### src/rtl/des_key_schedule.sv
// Iterative DES key schedule: PC-1 on load, per-round C/D rotation, PC-2 subkey output.
// Optional key byte parity check is enabled by defining DES_KS_PARITY_CHK_EN.
module des_key_schedule #(
    parameter int OUT_REG = 0
) (
    input  logic        clk,
    input  logic        rst_n,
    input  logic        start,
    input  logic [1:64] key_in,
    input  logic        decrypt,
    output logic        busy,
    output logic        sk_valid,
    input  logic        sk_ready,
    output logic [1:48] subkey,
    output logic [3:0]  round,
    output logic        last,
    output logic        key_err
);

    typedef enum logic {IDLE, RUN} state_t;

    localparam int PC1 [1:56] = '{
        57, 49, 41, 33, 25, 17,  9,  1, 58, 50, 42, 34, 26, 18,
        10,  2, 59, 51, 43, 35, 27, 19, 11,  3, 60, 52, 44, 36,
        63, 55, 47, 39, 31, 23, 15,  7, 62, 54, 46, 38, 30, 22,
        14,  6, 61, 53, 45, 37, 29, 21, 13,  5, 28, 20, 12,  4
    };

    localparam int PC2 [1:48] = '{
        14, 17, 11, 24,  1,  5,  3, 28, 15,  6, 21, 10,
        23, 19, 12,  4, 26,  8, 16,  7, 27, 20, 13,  2,
        41, 52, 31, 37, 47, 55, 30, 40, 51, 45, 33, 48,
        44, 49, 39, 56, 34, 53, 46, 42, 50, 36, 29, 32
    };

    function automatic logic [1:56] pc1(input logic [1:64] k);
        logic [1:56] o;
        for (int i = 1; i <= 56; i++) o[i] = k[PC1[i]];
        return o;
    endfunction

    function automatic logic [1:48] pc2(input logic [1:56] cd);
        logic [1:48] o;
        for (int i = 1; i <= 48; i++) o[i] = cd[PC2[i]];
        return o;
    endfunction

    function automatic logic [1:28] rotl(input logic [1:28] x, input logic two);
        return two ? {x[3:28], x[1:2]} : {x[2:28], x[1]};
    endfunction

    function automatic logic [1:28] rotr(input logic [1:28] x, input logic two);
        return two ? {x[27:28], x[1:26]} : {x[28], x[1:27]};
    endfunction

    // Shift table entries 1, 2, 9 and 16 rotate by one; all others by two.
    function automatic logic isTwo(input logic [4:0] idx);
        return !(idx == 5'd1 || idx == 5'd2 || idx == 5'd9 || idx == 5'd16);
    endfunction

    state_t      r_state, w_state_next;
    logic        r_dir, w_dir_next;
    logic [1:28] r_c, r_d, w_c_next, w_d_next;
    logic [3:0]  r_round, w_round_next;
    logic [1:56] w_cd0;
    logic        w_parity_ok;
    logic        w_start_ok;
    logic        w_hs;
    logic [4:0]  w_enc_idx, w_dec_idx;

`ifdef DES_KS_PARITY_CHK_EN
    function automatic logic parityOk(input logic [1:64] k);
        logic ok;
        ok = 1'b1;
        for (int b = 0; b < 8; b++) ok = ok & (^k[8*b+1 +: 8]);
        return ok;
    endfunction

    logic r_key_err;
    assign w_parity_ok = parityOk(key_in);

    always_ff @(posedge clk or negedge rst_n) begin
        if (!rst_n) r_key_err <= 1'b0;
        else        r_key_err <= (r_state == IDLE) && start && !w_parity_ok;
    end
    assign key_err = r_key_err;
`else
    logic w_unused_parity;
    assign w_unused_parity = ^{key_in[8], key_in[16], key_in[24], key_in[32],
                               key_in[40], key_in[48], key_in[56], key_in[64]};
    assign w_parity_ok = 1'b1;
    assign key_err     = 1'b0;
`endif

    assign w_cd0      = pc1(key_in);
    assign w_start_ok = (r_state == IDLE) && start && w_parity_ok;
    assign w_hs       = (r_state == RUN) && sk_ready;
    assign w_enc_idx  = {1'b0, r_round} + 5'd2;
    assign w_dec_idx  = 5'd16 - {1'b0, r_round};

    always_ff @(posedge clk or negedge rst_n) begin
        if (!rst_n) begin
            r_state <= IDLE;
            r_dir   <= 1'b0;
            r_c     <= '0;
            r_d     <= '0;
            r_round <= '0;
        end else begin
            r_state <= w_state_next;
            r_dir   <= w_dir_next;
            r_c     <= w_c_next;
            r_d     <= w_d_next;
            r_round <= w_round_next;
        end
    end

    // Decrypt loads C0/D0 as-is because that pair is identical to C16/D16.
    always_comb begin
        w_state_next = r_state;
        w_dir_next   = r_dir;
        w_c_next     = r_c;
        w_d_next     = r_d;
        w_round_next = r_round;
        case (r_state)
            IDLE: begin
                if (w_start_ok) begin
                    w_state_next = RUN;
                    w_dir_next   = decrypt;
                    w_round_next = 4'd0;
                    if (decrypt) begin
                        w_c_next = w_cd0[1:28];
                        w_d_next = w_cd0[29:56];
                    end else begin
                        w_c_next = rotl(w_cd0[1:28], 1'b0);
                        w_d_next = rotl(w_cd0[29:56], 1'b0);
                    end
                end
            end
            RUN: begin
                if (w_hs) begin
                    if (r_round == 4'd15) begin
                        w_state_next = IDLE;
                        w_round_next = 4'd0;
                    end else begin
                        w_round_next = r_round + 4'd1;
                        if (r_dir) begin
                            w_c_next = rotr(r_c, isTwo(w_dec_idx));
                            w_d_next = rotr(r_d, isTwo(w_dec_idx));
                        end else begin
                            w_c_next = rotl(r_c, isTwo(w_enc_idx));
                            w_d_next = rotl(r_d, isTwo(w_enc_idx));
                        end
                    end
                end
            end
            default: w_state_next = IDLE;
        endcase
    end

    // The registered variant computes PC-2 from next-state C/D so timing matches the combinational one.
    generate
        if (OUT_REG != 0) begin : g_out_reg
            logic [1:48] r_subkey;
            always_ff @(posedge clk or negedge rst_n) begin
                if (!rst_n) r_subkey <= '0;
                else        r_subkey <= pc2({w_c_next, w_d_next});
            end
            assign subkey = r_subkey;
        end else begin : g_out_comb
            assign subkey = pc2({r_c, r_d});
        end
    endgenerate

    assign busy     = (r_state == RUN);
    assign sk_valid = busy;
    assign round    = r_round;
    assign last     = busy && (r_round == 4'd15);

endmodule
### config.mk
export PLATFORM = ihp-sg13g2
export DESIGN_NAME = des_key_schedule
export DESIGN_NICKNAME = d
export VERILOG_FILES = /design/src/rtl/des_key_schedule.sv
export SDC_FILE = /design/constraint.sdc
export NUM_CORES = 1
export LEC_CHECK = 0
export BUFFER_PORTS_ARGS = -buffer_cell sg13g2_buf_4
export CAP_MARGIN = 20
export CORE_MARGIN = 22
export CORE_UTILIZATION = 45
export CTS_CLUSTER_DIAMETER = 150
export DETAILED_ROUTE_END_ITERATION = 10
export PLACE_DENSITY_LB_ADDON = 0.05
export RECOVER_POWER = 100
export SYNTH_ARGS = -nofsm -noshare
export SYNTH_HDL_FRONTEND = slang
export SYNTH_SLANG_ARGS = --single-unit
### constraint.sdc
create_clock -name clk -period 2.65 [get_ports clk]
set_input_delay 0.265 -clock clk [delete_from_list [all_inputs] [get_ports clk]]
set_output_delay 0.265 -clock clk [all_outputs]
set_load 0.1 [all_outputs]
### ihp-sg13g2_excerpts/config.mk
# Some lines of ihp-sg13g2/config.mk
# A value set with ?= is a default, which the design's own settings replace.
export DONT_USE_CELLS += \
sg13g2_lgcp_1 \
sg13g2_sighold \
sg13g2_slgcp_1 \
sg13g2_dfrbp_2
export IO_PLACER_V ?= Metal2
export IO_PLACER_H ?= Metal3
export CORE_MARGIN ?= 17.5
export PLACE_DENSITY ?= 0.65
export MIN_ROUTING_LAYER    ?= Metal2
export MAX_ROUTING_LAYER    ?= Metal5
### ihp-sg13g2_excerpts/tech.lef
# Some lines of ihp-sg13g2/lef/sg13g2_tech.lef
LAYER Metal2
  TYPE ROUTING ;
  DIRECTION VERTICAL ;
  PITCH 0.48 ;
  WIDTH 0.20 ;
END Metal2
LAYER Metal3
  TYPE ROUTING ;
  DIRECTION HORIZONTAL ;
  PITCH 0.42 ;
  WIDTH 0.20 ;
END Metal3
LAYER Metal4
  TYPE ROUTING ;
  DIRECTION VERTICAL ;
  PITCH 0.48 ;
  WIDTH 0.20 ;
END Metal4
LAYER Metal5
  TYPE ROUTING ;
  DIRECTION HORIZONTAL ;
  PITCH 0.42 ;
  WIDTH 0.20 ;
END Metal5
# Some lines of ihp-sg13g2/lef/sg13g2_stdcell.lef
SITE CoreSite
  CLASS CORE ;
  SIZE 0.48 BY 3.78 ;
END CoreSite
### ihp-sg13g2_excerpts/setRC.tcl
# Some lines of ihp-sg13g2/setRC.tcl
# kohm/um and pF/um, for estimates until the routed wires are extracted.
set_layer_rc -layer Metal2 -resistance 2.53519E-03 -capacitance 1.69121E-04
set_layer_rc -layer Metal3 -resistance 1.54329E-03 -capacitance 1.82832E-04
set_layer_rc -layer Metal4 -resistance 6.31424E-04 -capacitance 1.66454E-04
set_layer_rc -layer Metal5 -resistance 6.84051E-04 -capacitance 8.57431E-05
set_wire_rc -signal -resistance 2.07259E-03 -capacitance 1.73072E-04
set_wire_rc -clock -resistance 2.48603E-03 -capacitance 1.44812E-04
### ihp-sg13g2_excerpts/cells.lib
/* Excerpt of the cell library that the flow read, with its values unchanged. Cells: for some kinds
   of gate, the type with the most instances after synthesis (run 1). Some cells of the worst setup
   path after synthesis (run 1) are included. Some of that path's arcs have their delay table, in
   full. The other tables are samples, cut to their first index points. Other cells, attributes and
   tables are omitted. */
/* ihp-sg13g2/lib/sg13g2_stdcell_typ_1p20V_25C.lib */
library (sg13g2_stdcell_typ_1p20V_25C) {
  delay_model : table_lookup;
  capacitive_load_unit (1,pf);
  leakage_power_unit : "1pW";
  time_unit : "1ns";
  voltage_unit : "1V";
  input_threshold_pct_fall : 50;
  input_threshold_pct_rise : 50;
  nom_temperature : 25;
  nom_voltage : 1.2;
  output_threshold_pct_fall : 50;
  output_threshold_pct_rise : 50;
  slew_lower_threshold_pct_fall : 20;
  slew_lower_threshold_pct_rise : 20;
  slew_upper_threshold_pct_fall : 80;
  slew_upper_threshold_pct_rise : 80;
  operating_conditions (sg13g2_stdcell_typ_1p20V_25C) {
    process : 1;
    temperature : 25;
    voltage : 1.2;
  }
  power_lut_template (POWER_7x7ds1) {
    variable_1 : input_transition_time;
    variable_2 : total_output_net_capacitance;
  }
  lu_table_template (TIMING_DELAY_7x7ds1) {
    variable_1 : input_net_transition;
    variable_2 : total_output_net_capacitance;
  }
  cell (sg13g2_a21oi_1) {
    area : 9.072;
    cell_leakage_power : 114.477;
    pin (Y) {
      direction : "output";
      function : "!((A1*A2)+B1)";
    }
    pin (A1) {
      direction : "input";
      capacitance : 0.00301392;
    }
    pin (A2) {
      direction : "input";
      capacitance : 0.00304949;
    }
    pin (B1) {
      direction : "input";
      capacitance : 0.00287829;
    }
  }
  cell (sg13g2_buf_1) {
    area : 7.2576;
    cell_leakage_power : 110.317;
    pin (X) {
      direction : "output";
      function : "A";
    }
    pin (A) {
      direction : "input";
      capacitance : 0.00226339;
    }
  }
  cell (sg13g2_dfrbpq_1) {
    area : 48.9888;
    pin (Q) {
      direction : "output";
      function : "IQ";
      timing () {
        related_pin : "CLK";
        timing_sense : non_unate;
        timing_type : rising_edge;
        cell_rise (TIMING_DELAY_7x7ds1) {
          index_1 ("0.0186, 0.0966, 0.174, 0.3294, 0.6408, 1.263, 2.5074");
          index_2 ("0.001, 0.0234, 0.039, 0.0648, 0.108, 0.18, 0.3");
          values ( \
            "0.156312, 0.221556, 0.264872, 0.336742, 0.456284, 0.655461, 0.98727", \
            "0.193883, 0.259702, 0.303134, 0.374646, 0.494267, 0.693571, 1.02603", \
            "0.219552, 0.28525, 0.328671, 0.400172, 0.519756, 0.718981, 1.05283", \
            "0.258003, 0.323679, 0.367198, 0.438686, 0.558207, 0.75734, 1.0894", \
            "0.313349, 0.378983, 0.422406, 0.494019, 0.613563, 0.812697, 1.14462", \
            "0.389671, 0.455303, 0.498808, 0.570266, 0.689911, 0.889149, 1.22102", \
            "0.492522, 0.55849, 0.601935, 0.673454, 0.793027, 0.992345, 1.32417" \
          );
        }
      }
    }
    pin (CLK) {
      direction : "input";
      capacitance : 0.00276968;
    }
    pin (D) {
      direction : "input";
      capacitance : 0.00141962;
    }
    pin (RESET_B) {
      direction : "input";
      capacitance : 0.00508666;
    }
    ff (IQ,IQN) {
      clear : "RESET_B'";
      clocked_on : "CLK";
      next_state : "D";
    }
  }
  cell (sg13g2_nor2_1) {
    area : 7.2576;
    pin (Y) {
      direction : "output";
      function : "!(A+B)";
      timing () {
        related_pin : "B";
        timing_sense : negative_unate;
        timing_type : combinational;
        cell_rise (TIMING_DELAY_7x7ds1) {
          index_1 ("0.0186, 0.0966, 0.174, 0.3294, 0.6408, 1.263, 2.5074");
          index_2 ("0.001, 0.0234, 0.039, 0.0648, 0.108, 0.18, 0.3");
          values ( \
            "0.0354437, 0.167884, 0.257977, 0.406183, 0.654438, 1.06774, 1.75696", \
            "0.0583183, 0.203188, 0.293381, 0.442158, 0.690831, 1.10461, 1.79402", \
            "0.0706742, 0.236449, 0.327929, 0.476635, 0.725244, 1.14, 1.82824", \
            "0.0875366, 0.294866, 0.395804, 0.54924, 0.798443, 1.21217, 1.90141", \
            "0.110238, 0.382659, 0.507416, 0.682432, 0.944948, 1.36212, 2.05097", \
            "0.139966, 0.503209, 0.664244, 0.885028, 1.19355, 1.64636, 2.34522", \
            "0.178398, 0.659607, 0.878351, 1.16965, 1.5666, 2.11326, 2.89652" \
          );
        }
      }
    }
    pin (A) {
      direction : "input";
      capacitance : 0.00304068;
    }
    pin (B) {
      direction : "input";
      capacitance : 0.00291906;
    }
  }
  cell (sg13g2_o21ai_1) {
    area : 9.072;
    cell_leakage_power : 126.64;
    pin (Y) {
      direction : "output";
      function : "!((A1+A2)*B1)";
      internal_power () {
        related_pin : "B1";
        rise_power (POWER_7x7ds1) {
          index_1 ("0.0186, 0.0966, 0.174");
          index_2 ("0.001, 0.0234");
          values ( \
            "0.00172614, 0.00224959", \
            "0.00156982, 0.00200902", \
            "0.00172095, 0.00186158" \
          );
        }
      }
    }
    pin (A1) {
      direction : "input";
      capacitance : 0.00337155;
    }
    pin (A2) {
      direction : "input";
      capacitance : 0.0033406;
    }
    pin (B1) {
      direction : "input";
      capacitance : 0.00320963;
    }
  }
  cell (sg13g2_or2_1) {
    area : 9.072;
    cell_leakage_power : 114.895;
    pin (X) {
      direction : "output";
      function : "(A+B)";
    }
    pin (A) {
      direction : "input";
      capacitance : 0.00246875;
    }
    pin (B) {
      direction : "input";
      capacitance : 0.00229712;
    }
  }
}
== The excerpt's cells in the synthesized netlist (run 1) ==
Cells by type
  o21ai_1: number 267, total area 2422.2 um^2
  buf_1: number 181, total area 1313.6 um^2
  a21oi_1: number 178, total area 1614.8 um^2
  or2_1: number 99, total area 898.1 um^2
  nor2_1: number 75, total area 544.3 um^2
  dfrbpq_1: number 62, total area 3037.3 um^2
  types not in the excerpt (24): number 572, total area 6293.7 um^2
  total: number 1434, total area 16124.2 um^2

== Cell delays on the worst setup path before layout (run 1) ==
OpenSTA, ideal clock, no wires.
Start of the path
  path kind: reg-to-output
  clock arrival at the launching flip-flop: 0.0000 ns
Arc by arc
  dfrbpq_1: arc CLK->Q, edge in and out rise->rise, input transition 0.0000 ns, output load 0.1087 pF, arc delay 0.4492 ns
  buf_8: arc A->X, edge in and out rise->rise, input transition 0.4451 ns, output load 0.0318 pF, arc delay 0.1860 ns
  nand4_1: arc D->Y, edge in and out rise->fall, input transition 0.0473 ns, output load 0.0114 pF, arc delay 0.1755 ns
  nor2_1: arc B->Y, edge in and out fall->rise, input transition 0.1615 ns, output load 0.1000 pF, arc delay 0.6736 ns
End of the path
  arrival time: 1.4843 ns
  data required time: 2.3850 ns
  setup slack: 0.9007 ns

==> flow_metrics.py, run 1 <==
metrics = {
    "outcome": {
        "status": "finished, violations left",
        "violations": "fanout limit",
    },
    "route": {
        "wl_per_cell_um": 28.94,
        "ant_nets": 0,
        "drt_iter0_markers": 735,
        "num_vias": 10700,
        "drc": 0,
        "routed_wl_mm": 45.64,
        "drtPass1Iterations": 4,
        "vias_per_cell": 6.785,
    },
    "die": {
        "nWellTaps": 0,
        "die_w_um": 233.3,
        "rows": 49,
        "die_h_um": 233.3,
        "start_util_pct": 46.04,
        "die_area_mm2": 0.05444,
        "core_mm2": 0.03503,
        "io_pins": 125,
    },
    "synthesis": {
        "synth_nets": 1503,
        "synth.area.top_cells": "dfrbpq_1 (19%), o21ai_1 (15%), a21oi_1 (10%)",
        "netlist_instances": 1434,
        "syn_area_per_cell_um2": 11.25,
        "seq_area_frac_synth_pct": 18.84,
        "ys_ff_latch": 62,
        "yosysTopAreaCellShare_pct": 18.84,
        "yosys.area.top_type": "dfrbpq_1",
        "yosysWarnings": 1,
        "ys_types": 30,
        "synth_area_mm2": 0.01613,
    },
    "critical_path": {
        "cp_common_cell": "buf_1",
        "path_class": "reg -> reg",
        "worstPathArrival_ns": 2.38,
        "worstPathMaxFanout": 8,
        "rr_worst_depth": 8,
        "crit_chain": "buf_1, nor3_1, buf_1, nand3_1, buf_1, buf_1, o21ai_1, o21ai_1",
        "rr_endpoint": "r_d[24]$_DFFE_PN0P_",
        "crit_path_end_kind": "flip-flop",
        "reg2reg_from": "round[0]$_DFFE_PN0P_",
        "critPathMaxStageDelay_ns": 0.43,
        "reg2reg_slack_ns": 0.44,
        "critPathLaunchType": "flip-flop",
        "slowest_stage": "nor3_1",
        "crit_required_ns": 2.82,
        "critical-path-top-delay-family": "buffers and inverters",
        "path_buf_inv": 4,
    },
    "sta": {
        "max_freq_mhz": 453.0,
        "fin_hold_ws_ns": 0.2362,
        "final-setup-viol-count": 0,
        "fin_skew_ns": 0.006290,
        "rsz0062_at_grt": "no",
        "min_period_ns": 2.208,
        "max_slew_margin_pct": 78.68,
        "period_share_pct": 83.30,
        "tightestPinTransition_ns": 0.5345,
        "drv_fanout": 1,
        "hold_viol_final": 0,
        "slew_violations": 0,
        "tns_ns": 0,
    },
    "power_and_ir_drop": {
        "vdd_drop_max_mv": 18.18,
        "power.density_mw_per_mm2": 620.1,
        "leakage_nw": 1132,
    },
    "final_layout": {
        "n_antenna_cell": 0,
        "mostFrequentLayoutCell": "buf_1",
        "final_layout_size_suffix_gt1_share_pct": 5.263,
        "final_cell_mix": "buf_1 (310), o21ai_1 (267), a21oi_1 (178)",
        "area_growth_pct": 10.98,
        "nets": 1646,
    },
    "global_routing": {
        "grt_pass1_wl_mm": 71.21,
        "grt-ovfl-total": 0,
        "grt_usage_pct": 11.00,
        "grt_max_degree": 17,
        "grt_pass1_vias": 10786,
        "antenna_found_initial": 0,
    },
    "place": {
        "port-buffer-count": 115,
        "place_hpwl_mm": 36.07,
        "gp_congestion": 0.5304,
    },
    "cts": {
        "clk_latency_ns": 0.30,
        "ctsHoldBuffers": 0,
        "clock_path_buffers": 2,
        "cts_sinks": 62,
        "cts-root-buf": "buf_8",
        "cts_setup_buffers": 0,
        "cts_max_level": 4,
        "clkTransAtPathRegs_ns": 0.03,
        "cts_buffers": 17,
        "cts_resized": 0,
        "cts_tree": "built",
    },
    "flow_run": {
        "maxCapViolCount": 0,
    },
    "hold_path": {
        "worstHoldPathCells": 3,
        "hold_path_end": "busy$_DFF_PN0_",
        "hold_class": "in -> reg",
        "hold_start": "start",
    },
}
[cells by family (layout without fill, tap and decap cells)]
kind of cell	count (synthesis)	after routing	share of synthesized area, %
DFF	62	62	18.84
AOI/OAI and AO/OA	612	612	37.58
buffers and inverters	314	457	15.36
other	1	1	0.04501
muxes	55	55	6.189
and+or+nand+nor	389	389	21.90
xor gates and xnor gates	1	1	0.09002
[through the flow]
stage / cells / utilization, % / area (um^2) / setup slack (ns) / power (mW)
2_1_floorplan: 1434 / - / 16130 / 0.9007 / 8.150
3_3_place_gp: 1558 / 50.16 / 17570 / 0.7602 / 9.913
3_5_place_dp: 1558 / 50.16 / 17570 / 0.7325 / 9.933
4_1_cts: 1577 / 52.33 / 18330 / 0.6849 / 11.28
5_1_grt: 1577 / 51.10 / 17900 / 0.2803 / 11.90
6_report: 1577 / 51.10 / 17900 / 0.4425 / 11.10
[sequential cells by signal (all words and copies together) (netlist names)]
| register | cells |
|---|---|
| busy | 1 |
| r_c | 28 |
| r_d | 28 |
| r_dir | 1 |
| round | 4 |
[worst max path at each step]
stage	startpoint	endpoint	slack (ns)	depth (start not counted)
floorplan	round[3]$_DFFE_PN0P_	last	0.90	3
global placement	round[0]$_DFFE_PN0P_	r_c[2]$_DFFE_PN0P_	0.76	8
detailed placement	round[0]$_DFFE_PN0P_	r_d[7]$_DFFE_PN0P_	0.73	8
CTS	round[0]$_DFFE_PN0P_	r_d[7]$_DFFE_PN0P_	0.68	8
global route	round[0]$_DFFE_PN0P_	r_c[9]$_DFFE_PN0P_	0.28	8
finish	round[0]$_DFFE_PN0P_	r_d[24]$_DFFE_PN0P_	0.44	8
[layer usage]
| layer | global-route usage, % | part of all wire [%] | wire length, um |
|---|---|---|---|
| Metal5 | 0.07006 | 0.26 | 118 |
| Metal2 | 25.41 | 47 | 21610 |
| Metal4 | 0.1695 | 4.1 | 1890 |
| Metal3 | 18.99 | 48 | 22020 |
[final cells by class]
class	instances	area, um^2
Fill cell	2286	17130
Multi-Input combinational cell	1057	10590
Timing Repair Buffer	374	3157
Sequential cell	62	3037
Clock buffer	17	749.3
Inverter	64	348.4
Clock inverter	2	10.89
Tie cell	1	7.258
[worst min-delay path, cell delays in order]
cell and delay [ns]:
buf_4 0.07, nor2_1 0.08, a21oi_1 0.06
[cells in the mapped netlist]
| library cell | n |
|---|---|
| nand4_1 | 5 |
| nor3_1 | 22 |
| dfrbpq_1 | 62 |
| a22oi_1 | 107 |
| nor2_1 | 75 |
| a221oi_1 | 55 |
| nand2b_1 | 58 |
| nand3b_1 | 50 |
| nor4_2 | 1 |
| and2_1 | 5 |
| tielo | 1 |
| nand2_1 | 51 |
| inv_1 | 64 |
| buf_2 | 51 |
| buf_8 | 10 |
| nor2_2 | 1 |
| or2_1 | 99 |
| nor2b_1 | 8 |
| xnor2_1 | 1 |
| o21ai_1 | 267 |
| nor4_1 | 1 |
| nand3_1 | 7 |
| a21oi_1 | 178 |
| or3_1 | 4 |
| a21o_1 | 5 |
| mux2_1 | 55 |
| buf_1 | 181 |
| buf_4 | 8 |
| nand2_2 | 1 |
| nor3_2 | 1 |
[where the power goes]
part	internal [mW]	switching, mW
combinational	2.37	5.23
sequential	1.90	0.297
clock	0.905	0.395
Note: power is estimated with default switching activity, not from simulation.
==> run 2, diff against run 1 <==
==> constraint.sdc (replaced) <==
create_clock -name clk -period 2 [get_ports clk]
set_input_delay 0.2 -clock clk [delete_from_list [all_inputs] [get_ports clk]]
set_output_delay 0.2 -clock clk [all_outputs]
set_load 0.1 [all_outputs]
==> run 2 against run 1 <==
Count of clock-buffer cells in the layout stayed put; global-route usage increased by 0.085 points; the run still ends with fanout limit unresolved; final area up 0.84%; clock power is 34% higher; critical path type unchanged; worst setup slack worse by 0.19 ns; largest power group unchanged; flip-flop and latch count unchanged; first-iteration DRC count up 6.8%; non-clock buffer count up 8; final cell count grew 0.51%; core utilization increased by 0.43 points; clock skew fell by 0.0031 ns; critical path depth unchanged.
==> flow_metrics.py, run 2 (synthesis gave the netlist of run 1 again) <==
metrics = {
    "final_layout": {
        "multiInputGateArea_mm2": 0.01061,
        "nets": 1654,
        "n_fill_cell": 2197,
        "n_antenna_cell": 0,
        "mostFrequentLayoutCell": "buf_1",
        "final_cell_mix": "buf_1 (299), o21ai_1 (267), a21oi_1 (178)",
        "fin_cells": 1585,
        "design_area_mm2": 0.01805,
        "final_layout_size_suffix_gt1_share_pct": 6.562,
        "area_growth_pct": 11.91,
        "regArea_mm2": 0.003037,
    },
    "outcome": {
        "violations": "fanout limit",
        "status": "finished, violations left",
    },
    "global_routing": {
        "grt_max_degree": 17,
        "grt-ovfl-total": 0,
        "grt_pass1_wl_mm": 71.28,
        "grt_pass1_vias": 10846,
        "grt_usage_pct": 11.09,
        "antenna_found_initial": 0,
    },
    "route": {
        "ant_nets": 0,
        "drc": 0,
        "routed_wl_mm": 45.63,
        "drtPass1Iterations": 5,
        "num_vias": 10699,
        "wl_metal4_mm": 2.123,
        "vias_per_cell": 6.750,
        "wl_per_cell_um": 28.79,
        "drt_iter0_markers": 785,
        "metal2_length_mm": 21.46,
        "wl_metal3_mm": 21.92,
    },
    "cts": {
        "ctsHoldBuffers": 0,
        "cts_max_level": 4,
        "clk_latency_ns": 0.30,
        "cts_sinks": 62,
        "cts_resized": 0,
        "cts_tree": "built",
        "cts_buffers": 17,
        "cts-root-buf": "buf_8",
        "cts_setup_buffers": 0,
        "clock_path_buffers": 2,
        "clkTransAtPathRegs_ns": 0.03,
    },
    "critical_path": {
        "crit_chain": "buf_1, nor2b_1, a21oi_1, buf_1, buf_1, buf_1, a22oi_1, o21ai_1",
        "path_class": "reg -> reg",
        "cp_common_cell": "buf_1",
        "critPathLaunchType": "flip-flop",
        "worstPathArrival_ns": 1.93,
        "crit_required_ns": 2.18,
        "worstPathMaxFanout": 8,
        "critPathMaxStageDelay_ns": 0.44,
        "crit_path_end_kind": "flip-flop",
        "slowest_stage": "nor2b_1",
    },
    "sta": {
        "slew_violations": 0,
        "drv_fanout": 1,
        "min_period_ns": 1.747,
        "hold_viol_final": 0,
        "tns_ns": 0,
        "max_freq_mhz": 572.5,
        "period_share_pct": 87.34,
        "rsz0062_at_grt": "no",
        "final-setup-viol-count": 0,
        "max_slew_margin_pct": 77.43,
        "fin_skew_ns": 0.003174,
        "tightestPinTransition_ns": 0.5660,
    },
    "flow_run": {
        "maxCapViolCount": 0,
    },
    "power_and_ir_drop": {
        "leakage_nw": 1137,
        "vdd_drop_max_mv": 29.45,
        "power.density_mw_per_mm2": 821.1,
    },
    "place": {
        "dp_cells": 1566,
        "place_area_mm2": 0.01772,
        "port-buffer-count": 115,
        "place_hpwl_mm": 36.23,
        "gp_congestion": 0.5286,
    },
    "die": {
        "die_w_um": 233.3,
        "nWellTaps": 0,
        "rows": 49,
        "die_area_mm2": 0.05444,
        "io_pins": 125,
        "start_util_pct": 46.04,
        "core_mm2": 0.03503,
        "die_h_um": 233.3,
    },
    "hold_path": {
        "hold_class": "in -> reg",
    },
}
run 2: cell types whose count changed in the layout (fill, tap and decap cells not counted), sizes merged:
cell	previous run	this run
buf	391	399
run 2: cell type report:
type                    instances  area share, %
inverters                      64          1.930
multi-input cells            1057          58.77
repair buffers                382          18.22
clock buffers                  17          4.152
tie cells                       1        0.04021
flip-flops and latches         62          16.83
clock inverters                 2        0.06031
run 2: where the power goes:
group | internal, mW | total [mW] | switching, mW
logic | 3.24 | 10.1 | 6.91
registers | 2.52 | 2.93 | 0.418
clock network | 1.20 | 1.74 | 0.539
total | 6.95 | 14.8 | 7.87
run 2: metrics by stage:
| step | worst slack, ns | total power, mW | hold WS (ns) | util, % |
|---|---|---|---|---|
| floorplan | 0.3157 | 10.80 | 0.2970 | - |
| global placement | 0.3726 | 13.26 | 0.3232 | 50.58 |
| finish | 0.2532 | 14.82 | 0.1439 | 51.53 |
| global route | 0.09767 | 15.89 | 0.1325 | 51.53 |
| detailed placement | 0.3649 | 13.29 | 0.3312 | 50.58 |
| CTS | 0.3546 | 15.08 | 0.1256 | 52.75 |
run 2: worst max-delay path: cells and delay by family, from the launching register on:
kind	cells	cell delay [ns]
and+or+nand+nor	1	0.44
DFF	1	0.21
AOI/OAI and AO/OA	3	0.35
buffers and inverters	4	0.62
run 2: worst paths after layout:
check / slack (ns) / depth (start not counted) / to / startpoint
max reg2reg: 0.25 / 8 / r_d[9]$_DFFE_PN0P_ / busy$_DFF_PN0_
min: 0.14 / 3 / busy$_DFF_PN0_ / start
min reg2reg: 0.35 / 2 / r_c[18]$_DFFE_PN0P_ / r_c[18]$_DFFE_PN0P_
max in group asynchronous: 1.11 / 3 / r_d[12]$_DFFE_PN0P_ / rst_n
max: 0.25 / 8 / r_d[9]$_DFFE_PN0P_ / busy$_DFF_PN0_
min in group asynchronous: 0.32 / 1 / round[2]$_DFFE_PN0P_ / rst_n
run 2: metal layers:
layer   global-route usage [%]  vias to the layer above  share of wire (%)
Metal5                 0.03821                        -               0.27
Metal1                       -                     5380                  -
Metal2                   25.58                     4898                 47
Metal4                  0.4117                       18                4.7
Metal3                   18.99                      403                 48
